[config.mk]
export PLATFORM = asap7
export DESIGN_NAME = energy_frame_sequencer
export DESIGN_NICKNAME = d
export VERILOG_FILES = /design/src/rtl/energy_frame_sequencer.sv
export SDC_FILE = /design/constraint.sdc
export NUM_CORES = 1
export LEC_CHECK = 0
export BUFFER_PORTS_ARGS = -buffer_cell BUFx2_ASAP7_75t_R
export CAP_MARGIN = 10
export CELL_PAD_IN_SITES_DETAIL_PLACEMENT = 1
export CELL_PAD_IN_SITES_GLOBAL_PLACEMENT = 1
export CORE_ASPECT_RATIO = 1.2
export CORE_UTILIZATION = 43
export CORNER = BC
export CTS_CLUSTER_SIZE = 30
export DETAILED_ROUTE_END_ITERATION = 16
export PLACE_DENSITY_LB_ADDON = 0.1
export SLEW_MARGIN = 10
export SYNTH_ARGS = -nofsm -noshare
export SYNTH_HDL_FRONTEND = slang
export SYNTH_SLANG_ARGS = --single-unit
[constraint.sdc]
# times in ps, capacitances in fF
create_clock -name clock -period 405 [get_ports clock]
set_input_delay 60.75 -clock clock [delete_from_list [all_inputs] [get_ports clock]]
set_output_delay 60.75 -clock clock [all_outputs]
set_load 1 [all_outputs]
[src/rtl/energy_frame_sequencer.sv]
// Frame sequencer for the FFT-energy datapath: ping-pongs the magnitude BRAM banks,
// runs the ready/start/done handshake with the energy block and aborts stalled frames.
module energy_frame_sequencer #(
  parameter int ACK_TIMEOUT = 16,
  parameter int RUN_TIMEOUT = 32768,
  parameter int CNT_W       = 16,
  parameter int COLOR_W     = 84
) (
  input  logic               clock,
  input  logic               reset,
  input  logic               fft_frame_done,
  input  logic               energy_start,
  input  logic               energy_done,
  input  logic [COLOR_W-1:0] color_in,
  output logic               energy_ready,
  output logic               energy_reset,
  output logic               bank_wr_sel,
  output logic               bank_rd_sel,
  output logic               busy,
  output logic [COLOR_W-1:0] color_out,
  output logic               color_valid,
  output logic [CNT_W-1:0]   frame_count,
  output logic [CNT_W-1:0]   drop_count,
  output logic               timeout_err
);

  localparam int TIMER_MAX = (ACK_TIMEOUT > RUN_TIMEOUT) ? ACK_TIMEOUT : RUN_TIMEOUT;
  localparam int TIMER_W   = $clog2(TIMER_MAX + 1);

  localparam logic [TIMER_W-1:0] ACK_LAST = TIMER_W'(ACK_TIMEOUT - 1);
  localparam logic [TIMER_W-1:0] RUN_LAST = TIMER_W'(RUN_TIMEOUT - 1);

  typedef enum logic [2:0] {
    S_IDLE,
    S_ARM,
    S_RUN,
    S_LATCH,
    S_ABORT
  } state_t;

  state_t             state;
  logic [TIMER_W-1:0] timer;
  logic               pending;
  logic               done_q;

  logic ack;
  logic done_rise;
  logic frame_lost;
  logic drop_full;

  // Either a raised start level or a dropped done level means the energy block took the frame.
  assign ack        = energy_start | ~energy_done;
  assign done_rise  = energy_done & ~done_q;
  assign drop_full  = &drop_count;
  // A new frame landing while an unprocessed one waits in the same bank overwrites it.
  assign frame_lost = fft_frame_done & pending;

  assign bank_rd_sel = ~bank_wr_sel;

  // NOTE: reset is synchronous and sits first in the if-chain so it beats every other input.
  always_ff @(posedge clock) begin
    if (reset) begin
      state        <= S_IDLE;
      timer        <= '0;
      pending      <= 1'b0;
      // NOTE: done_q resets to the idle level of energy_done so no false rising edge appears.
      done_q       <= 1'b1;
      energy_ready <= 1'b0;
      energy_reset <= 1'b0;
      bank_wr_sel  <= 1'b0;
      busy         <= 1'b0;
      color_out    <= '0;
      color_valid  <= 1'b0;
      frame_count  <= '0;
      drop_count   <= '0;
      timeout_err  <= 1'b0;
    end else begin
      done_q       <= energy_done;
      energy_reset <= 1'b0;
      color_valid  <= 1'b0;

      if (frame_lost && !drop_full) begin
        drop_count <= drop_count + CNT_W'(1);
      end

      case (state)
        S_IDLE: begin
          if (fft_frame_done || pending) begin
            bank_wr_sel  <= ~bank_wr_sel;
            pending      <= 1'b0;
            timer        <= '0;
            energy_ready <= 1'b1;
            busy         <= 1'b1;
            state        <= S_ARM;
          end
        end

        S_ARM: begin
          if (fft_frame_done) begin
            pending <= 1'b1;
          end
          if (ack) begin
            energy_ready <= 1'b0;
            timer        <= '0;
            state        <= S_RUN;
          end else if (timer == ACK_LAST) begin
            energy_ready <= 1'b0;
            energy_reset <= 1'b1;
            busy         <= 1'b0;
            timer        <= '0;
            state        <= S_ABORT;
          end else begin
            timer <= timer + TIMER_W'(1);
          end
        end

        S_RUN: begin
          if (fft_frame_done) begin
            pending <= 1'b1;
          end
          if (done_rise) begin
            timer <= '0;
            state <= S_LATCH;
          end else if (timer == RUN_LAST) begin
            energy_reset <= 1'b1;
            busy         <= 1'b0;
            timer        <= '0;
            state        <= S_ABORT;
          end else begin
            timer <= timer + TIMER_W'(1);
          end
        end

        S_LATCH: begin
          color_out   <= color_in;
          color_valid <= 1'b1;
          frame_count <= frame_count + CNT_W'(1);
          timer       <= '0;
          // A frame arriving this very cycle is simply the next one to process.
          if (fft_frame_done || pending) begin
            bank_wr_sel  <= ~bank_wr_sel;
            pending      <= 1'b0;
            energy_ready <= 1'b1;
            state        <= S_ARM;
          end else begin
            busy  <= 1'b0;
            state <= S_IDLE;
          end
        end

        S_ABORT: begin
          if (fft_frame_done) begin
            pending <= 1'b1;
          end
          timeout_err <= 1'b1;
          timer       <= '0;
          state       <= S_IDLE;
        end

        default: begin
          energy_ready <= 1'b0;
          busy         <= 1'b0;
          timer        <= '0;
          state        <= S_IDLE;
        end
      endcase
    end
  end

endmodule

### Word-level counts from Yosys, hierarchy flattened

Index checks and enable logic that the tools add are counted.

| storage, ports and cells | value |
|---|---|
| flip-flop bits (word level) | 143 |
| input port bits | 89 |
| output and inout bits | 123 |
| word-level logic and storage cells | 85 |

| operators by class | value |
|---|---|
| $add $sub $neg | 3 |
| equal/unequal tests | 16 |
| multiplexer cells | 31 |
| bitwise logic cells | 8 |
| reduce and logical (&&, ||, !) cells | 14 |

Operators by type and width:

| cell | number |
|---|---|
| two-way mux 16 bit | 5 |
| adder 16 x 1 -> 16 bit, second input constant | 3 |
| one-hot mux 16 bit (3 select lines) | 1 |
| == test 16 x 15 -> 1 bit, second input constant | 1 |
| == test 16 x 4 -> 1 bit, second input constant | 1 |
| AND reduction 16 bit | 1 |
| two-way mux 1 bit | 15 |
| two-way mux 3 bit | 5 |
| != test 2 bit, second input constant | 6 |
| one-hot mux 3 bit (4 select lines) | 1 |
| AND reduction 3 bit | 3 |
| AND reduction 7 bit | 1 |
| == test 3 x 2 -> 1 bit, second input constant | 2 |
| != test 3 bit, second input constant | 2 |
| NOT 1 bit | 5 |
| one-hot mux 1 bit (5 select lines) | 1 |
| != test 2 x 1 -> 1 bit, second input constant | 2 |
| one-hot mux 1 bit (2 select lines) | 2 |
| OR reduction 2 bit | 2 |
| == test 3 x 1 -> 1 bit, second input constant | 1 |
| == test 3 bit, second input constant | 1 |
| zero test 3 bit | 1 |
| one-hot mux 1 bit (3 select lines) | 1 |
| OR reduction 3 bit | 1 |
| other kinds (7) | 8 |

### Logic depth before layout (Yosys ltp)

Gate-level depths: netlist (run 1).

| depth | value |
|---|---|
| depth in word-level cells | 4 |
| gate-level depth with buffers | 7 |
| mapped depth without buffers | 5 |

### Least setup slack after synthesis (run 1)

No wires, ideal clock.

| path | value |
|---|---|
| path type | register -> register |
| start | reg drop_count[0] |
| end | reg drop_count[10] |
| setup time | 15.2 ps |
| arrival | 206.5 ps |
| path slack | 183.3 ps |
| cell stages (with the launch flop) | 7 |
| path buffers | 1 |
| path through | DFFHQNx1 > OR5x1 > BUFx3 > OR5x2 > OR4x1 > OAI21x1 > AND3x2 |

| on the way | value |
|---|---|
| word-level cells in the longest chain between the ends | 3 |
| elaborated cells between the ends (all ways) | 4 |
| classes of those cells | 1 x add/sub; 3 x reduce/logical |

Ends and longest elaborated chain:

| element | RTL line | RTL |
|---|---|---|
| start: declaration | 23 | `output logic [CNT_W-1:0] drop_count,` |
| start signal: assignment | 83 | `drop_count <= drop_count + CNT_W'(1);` |
| branches (longest 3 deep; another with adder 16 x 1 -> 16 bit) | -- |  |

Several ways; the timed one is not identified.
A chain may end at the register's enable or synchronous reset.

### Worst setup path after layout (run 1)

| path | value |
|---|---|
| start | reg state[2] |
| end | reg frame_count[0] |

| on the way | value |
|---|---|
| word-level cells in the longest chain between the ends | 1 |

Ends and longest elaborated chain:

| element | RTL line | RTL |
|---|---|---|
| start: declaration | 41 | `state_t state;` |
| start signal: assignment | 63 | `state <= S_IDLE;` |
| start signal: assignment | 94 | `state <= S_ARM;` |
| start signal: assignment | 105 | `state <= S_RUN;` |
| == test 3 x 2 -> 1 bit | 86 | `case (state)` |
| end signal: assignment | 137 | `frame_count <= frame_count + CNT_W'(1);` |
| end: declaration | 22 | `output logic [CNT_W-1:0] frame_count,` |

No other way between the ends.

==> out/metrics.yaml, run 1 <==
post_cts_resized: 0
pwr-share-comb: 0.215
slew_headroom: 0.5798
ys_warn_count: 1
vdd_drop_max_mv: 5.014
initial_core_util: 0.4365
grt_setup_unrepaired: "no"
ioPinCount: 212
arrival_ps: 324
grt_pass1_vias: 6639
regToRegStartpoint: "state[2]$_SDFFE_PP0P_"
clock.fmax_ghz: 3.680
vias: 6749
whs_endpoint: "color_out[6]$_SDFFE_PP0P_"
synth_cell_type_count: 30
pwr-share-seq: 0.409
cts-root-buf: "BUFx4"
avgSynthCellArea_um2: 0.1285
netlist_instances: 701
setup-tns-final_ps: 0
htreeDepth: 4
dpl_cell_area_um2: 106.1
clk_latency_ps: 63
post-route-period-util: 0.6710
rows: 58
max_stage_delay_ps: 61
die_x_um: 15.21
critical_path_buf_inv_count: 2
final_cell_mix: "212 x BUFx2, 143 x DFFHQNx1, 127 x INVx1, 108 x NAND2x1, 95 x OA211x2"
p_sw_w: 0.0004613
start_kind: "flip-flop"
wl_per_cell_um: 2.047
avgViaCountPerCell: 6.623
intPower_w: 0.001249
core-area_um2: 206.3
clkPwrFrac: 0.376
hold_viol: 0
hold_depth: 2
drive_gt1_frac: 0.4341
clk_pin_slew_worst_paths_ps: 13
ant_nets: 0
status: "completed"
die-height_um: 17.85
critPathCaptureType: "flip-flop"
period_needed_ps: 271.8
cts_tree: "built"
setup_violations: 0
grt.overflow.total: 0
synthToLayoutAreaGrowth_pct: 24.83
fin_skew_ps: 6.004
r2r_slack_ps: 133
r2r_end: "frame_count[0]$_SDFFE_PP0P_"
rr_worst_depth: 5
clk_path_buf_depth: 2
die-area_um2: 271.6
worst_pin_slew_ps: 134.5
final_nets: 979
power-per-cell-area_nw_per_um2: 15220
antennaDiodeCount: 0
portBuffers: 211
routed_wirelength_um: 2086
slew_viol_final: 0
grt.total_usage: 0.09216
layout_commonest_cell: "BUFx2"
holdCritStartpoint: "color_in[6]"
criticalPathCategory: "reg -> reg"
cts_setup_buffers: 0
netlist_area_um2: 90.08
syn-num-nets: 790
cp_max_fo: 58
dp_hpwl_um: 1567
p_leak_nw: 71.74
cts_hold_buf: 0
cp_top_family: "simple AND/OR/NAND/NOR gates"
drc: 0
whs_ps: 15.99
drv_cap: 0
async_flop_share: 0
numCtsBuffers: 17
ys_seq_area_frac: 0.4629
critPathSlowestCell: "OR3x4"
final_area_um2: 112.4
synth_flop_cell: "DFFHQNx1"
grt_pass1_wl_um: 3250
synth-seq-cells: 143
clock_sinks: 143
sw_frac_of_total: 0.2696
grt_max_degree: 66
place_congestion: 0.5550
drt_iter0_drc: 209
cp.required_ps: 457
path_cells: "INVx2 > OR3x4 > BUFx3 > XNOR2x2 > AND2x2"
firstDrtPassIters: 3
min_path_type: "in -> reg"
==> registers in the layout, indices dropped and copies added, names as in the netlist <==
register	cells
bank_wr_sel	1
busy	1
color_out	84
color_valid	1
done_q	1
drop_count	16
energy_ready	1
energy_reset	1
frame_count	16
pending	1
state	3
timeout_err	1
timer	16
==> worst max-delay path by stage <==
stage                               start                     endpoint  depth (start not counted)
2_1_floorplan  drop_count[0]$_SDFFE_PP0P_  drop_count[10]$_SDFFE_PP0P_                          6
3_3_place_gp               fft_frame_done        timer[9]$_SDFFE_PP0P_                          6
3_5_place_dp               fft_frame_done        timer[9]$_SDFFE_PP0P_                          6
4_1_cts             state[0]$_SDFFE_PP0P_        timer[9]$_SDFFE_PP0P_                          5
5_1_grt             state[2]$_SDFFE_PP0P_  frame_count[0]$_SDFFE_PP0P_                          5
6_report            state[2]$_SDFFE_PP0P_  frame_count[0]$_SDFFE_PP0P_                          5
==> through the flow <==
step	std cells	util	worst slack, ps	total power (W)
6_report	1019	0.5449	133.2	0.001711
5_1_grt	1019	0.5449	120.3	0.001759
4_1_cts	1019	0.5449	142.8	0.001719
3_5_place_dp	987	0.5141	132.5	0.001085
3_3_place_gp	987	0.5141	136.3	0.001076
2_1_floorplan	701	-	183.3	0.0009881
==> layout make-up <==
class,count,area [µm²]
fillers,1481,93.90
flip-flops and latches,143,41.70
multi-input cells,382,39.32
repair buffers,216,15.94
clock buffers,26,5.774
inverters,130,5.730
well taps,116,3.383
clock inverters,6,0.5978
==> synthesized netlist by cell type, types with 2 or more instances <==
cell type	number	area share
INVx2	2	0.0013
OAI21x1	18	0.023
OR2x2	8	0.0078
XOR2x2	5	0.0089
AND4x1	7	0.0079
NOR2x1	8	0.0078
NOR3x1	3	0.0053
AND2x2	15	0.015
OA211x2	95	0.12
OA21x2	4	0.0045
AO21x1	12	0.012
DFFHQNx1	143	0.46
AOI21x1	7	0.0091
AND3x1	30	0.029
OR3x1	21	0.020
OR5x1	9	0.012
XNOR2x2	7	0.012
BUFx2	44	0.036
NAND2x1	108	0.10
OR4x1	17	0.019
BUFx3	2	0.0019
INVx1	128	0.062
==> cell families after synthesis <==
group | count (synthesis) | share of synthesized area
flip-flops | 143 | 0.4629
buffers and inverters | 176 | 0.1010
AND/OR/NAND/NOR | 230 | 0.2342
XOR/XNOR | 13 | 0.02331
AO/OA/AOI/OAI | 139 | 0.1785
==> layer usage <==
metal | vias up | GRT usage | routed length [µm]
M3 | 360 | 0.1812 | 997
M6 | 0 | 0 | 0
M7 | - | 0 | 0
M1 | 2686 | - | -
M2 | 3573 | 0.2015 | 791
M5 | 0 | 0.03380 | 101
M4 | 130 | 0.03620 | 196
==> power groups by stage <==
stage	Sequential [W]	Combinational (W)	Clock [W]
2_1_floorplan	0.000698	0.000290	0
6_report	0.000700	0.000367	0.000644
5_1_grt	0.000703	0.000388	0.000667
3_3_place_gp	0.000716	0.000360	0
3_5_place_dp	0.000717	0.000367	0
4_1_cts	0.000700	0.000370	0.000649
Note: power is estimated with default switching activity, not from simulation.
==> run 2: changes to the inputs <==
--- a/config.mk
+++ b/config.mk
@@ -10,7 +10,7 @@
 export CELL_PAD_IN_SITES_DETAIL_PLACEMENT = 1
 export CELL_PAD_IN_SITES_GLOBAL_PLACEMENT = 1
 export CORE_ASPECT_RATIO = 1.2
-export CORE_UTILIZATION = 43
+export CORE_UTILIZATION = 36
 export CORNER = BC
 export CTS_CLUSTER_SIZE = 30
 export DETAILED_ROUTE_END_ITERATION = 16
==> constraint.sdc (replaced) <==
# times in ps, capacitances in fF
create_clock -name clock -period 240 [get_ports clock]
set_input_delay 36 -clock clock [delete_from_list [all_inputs] [get_ports clock]]
set_output_delay 36 -clock clock [all_outputs]
set_load 1 [all_outputs]
==> run 2 against run 1 <==
  * First-iteration DRC count fell by 37%
  * Hold slack worse by 12 ps
  * Utilization down 5.2 points
  * Clock power grew 48%
  * Worst setup slack got worse by 120 ps
  * Sequential cell count unchanged
  * Global-route usage fell by 0.75 points
  * Critical path type unchanged
==> out/metrics.yaml, run 2 (same netlist as run 1, synthesis figures left out) <==
final_nets: 1089  # +11%
clk_latency_ps: 63  # about the same
holdCritStartpoint: "energy_done"
largest_register: "color_out"
ioPinCount: 212  # unchanged
grt_pass1_vias: 7281  # +9.7%
initial_core_util: 0.3687  # -0.06789
rows: 63  # +8.6%
cp_max_fo: 11  # -81%
rr_worst_depth: 6  # +1
status: "completed"
final_cell_mix: "297 x BUFx2, 143 x DFFHQNx1, 127 x INVx1, 108 x NAND2x1, 95 x OA211x2"
place_congestion: 0.5387  # -2.9%
vias: 7060  # +4.6%
drc: 0  # unchanged
slew_headroom: 0.7482  # +0.1685
p_leak_nw: 78.32  # +9.2%
firstDrtPassIters: 3  # unchanged
critPathCaptureType: "flip-flop"
nFillCells: 1732  # +17%
die-area_um2: 317.7  # +17%
avgViaCountPerCell: 6.198  # -6.4%
numCtsBuffers: 17  # unchanged
power-per-cell-area_nw_per_um2: 23390  # +54%
worst_pin_slew_ps: 80.57  # -53.91 ps
htreeDepth: 4  # unchanged
r2r_end: "timer[6]$_SDFFE_PP0P_"
core-area_um2: 244.3  # +18%
pwr-share-comb: 0.253  # +0.038
layout.area.seq_um2: 41.70  # unchanged
synthToLayoutAreaGrowth_pct: 33.81
routed_wirelength_um: 2200  # +5.5%
arrival_ps: 283  # -41 ps
die_x_um: 16.44  # +8.1%
slew_viol_final: 0  # unchanged
grt_max_degree: 38  # -42%
post_cts_resized: 0  # unchanged
start_kind: "flip-flop"
setup-tns-final_ps: 0  # unchanged
pwr-share-seq: 0.409  # about the same
cts_tree: "built"
min_path_type: "in -> reg"
clkPwrFrac: 0.337  # -0.039
dpl.cell_count: 1019  # +3.2%
setup_violations: 0  # unchanged
stdcell_count: 1139  # +12%
hold_viol: 0  # unchanged
grt.overflow.total: 0  # unchanged
hold_depth: 3  # +1
layout_commonest_cell: "BUFx2"
drt_iter0_drc: 132  # -37%
grt_setup_unrepaired: "no"
cp.required_ps: 297  # -160 ps
dp_hpwl_um: 1632  # +4.1%
clock.fmax_ghz: 4.431  # +20%
vdd_drop_max_mv: 7.493  # +49%
multi_input_comb_area_um2: 39.32  # unchanged
drv_cap: 0  # unchanged
portBuffers: 211  # unchanged
intPower_w: 0.002025  # +62%
ant_nets: 0  # unchanged
sw_frac_of_total: 0.2815  # +0.01189
grt.total_usage: 0.08464  # -0.007519
fin_skew_ps: 4.813  # -1.191 ps
criticalPathCategory: "reg -> reg"
die-height_um: 19.33  # +8.3%
largest_reg_flops: 84  # unchanged
clock_sinks: 143  # unchanged
r2r_slack_ps: 14  # -119 ps
antennaDiodeCount: 0  # unchanged
whs_endpoint: "done_q$_SDFF_PP1_"
drive_gt1_frac: 0.4956  # +0.06145
cts-root-buf: "BUFx4"
clk_pin_slew_worst_paths_ps: 13  # about the same
wl_per_cell_um: 1.932  # -5.6%
period_needed_ps: 225.7  # -46.08 ps
post-route-period-util: 0.9403  # +0.2693
p_sw_w: 0.0007937  # +72%
clk_path_buf_depth: 2  # unchanged
grt_pass1_wl_um: 3482  # +7.1%
regToRegStartpoint: "timer[12]$_SDFFE_PP0P_"
-- run 2: cell types whose count changed in the layout (fill, tap and decap cells not counted), moves of 2 or more --
cell / delta
BUFx3: +20
BUFx2: +85
BUFx6f: +5
INVx3: +3
BUFx24: -2
-- run 2: cell type report --
class,instances,share of cell area
Clock buffer,23,0.03871
Clock inverter,9,0.006895
Inverter,130,0.04754
Multi-Input combinational cell,382,0.3262
Sequential cell,143,0.3460
Tap cell,126,0.03048
Timing Repair Buffer,326,0.2042
-- run 2: how the worst max path moves through the flow --
stage / depth (start not counted) / startpoint / end
floorplan: 6 / drop_count[0]$_SDFFE_PP0P_ / drop_count[10]$_SDFFE_PP0P_
global placement: 5 / timer[12]$_SDFFE_PP0P_ / timer[13]$_SDFFE_PP0P_
detailed placement: 5 / timer[12]$_SDFFE_PP0P_ / timer[13]$_SDFFE_PP0P_
CTS: 5 / timer[12]$_SDFFE_PP0P_ / timer[14]$_SDFFE_PP0P_
global route: 6 / timer[12]$_SDFFE_PP0P_ / timer[6]$_SDFFE_PP0P_
finish: 6 / timer[12]$_SDFFE_PP0P_ / timer[6]$_SDFFE_PP0P_
-- run 2: timing repair --
| item | in CTS | in global routing |
|---|---|---|
| hold endpoints to repair | 85 | 0 |
| setup buffers | 0 | 3 |
| endpoints found under the setup margin | 0 | 1 |
| hold buffers | 85 | 0 |
-- run 2: layer usage --
layer | vias up | wire, µm | global-route usage
M1 | 2906 | - | -
M2 | 3686 | 815 | 0.1737
M3 | 332 | 1070 | 0.1764
M4 | 136 | 188 | 0.03128
M5 | 0 | 126 | 0.03091
M6 | 0 | 0 | 0
M7 | - | 0 | 0
-- run 2: power by group through the flow --
stage / logic [W] / clock network [W] / registers [W]
global route: 0.000754 / 0.000998 / 0.00116
floorplan: 0.000490 / 0 / 0.00118
finish: 0.000714 / 0.000951 / 0.00115
global placement: 0.000666 / 0 / 0.00118
CTS: 0.000709 / 0.000970 / 0.00116
detailed placement: 0.000673 / 0 / 0.00118
-- run 2: stage by stage --
stage	utilization	power (W)	setup WS [ps]	instance area, µm²	hold slack (ps)
after CTS	0.4922	0.002834	8.327	120.3	1.412
after floorplan	-	0.001667	18.29	90.08	37.01
after global placement	0.4444	0.001848	8.961	108.6	38.56
final	0.4933	0.002819	14.33	120.5	3.810
after detailed placement	0.4444	0.001857	4.261	108.6	40.24
after global routing	0.4933	0.002911	6.496	120.5	0.8655
-- run 2: worst max-delay path: stages, from the launching register on --
cell and delay (ps):
DFFHQNx1 46, OR5x1 45, OR5x1 43, AOI21x1 17, AOI21x1 28, BUFx3 24
AND2x2 15
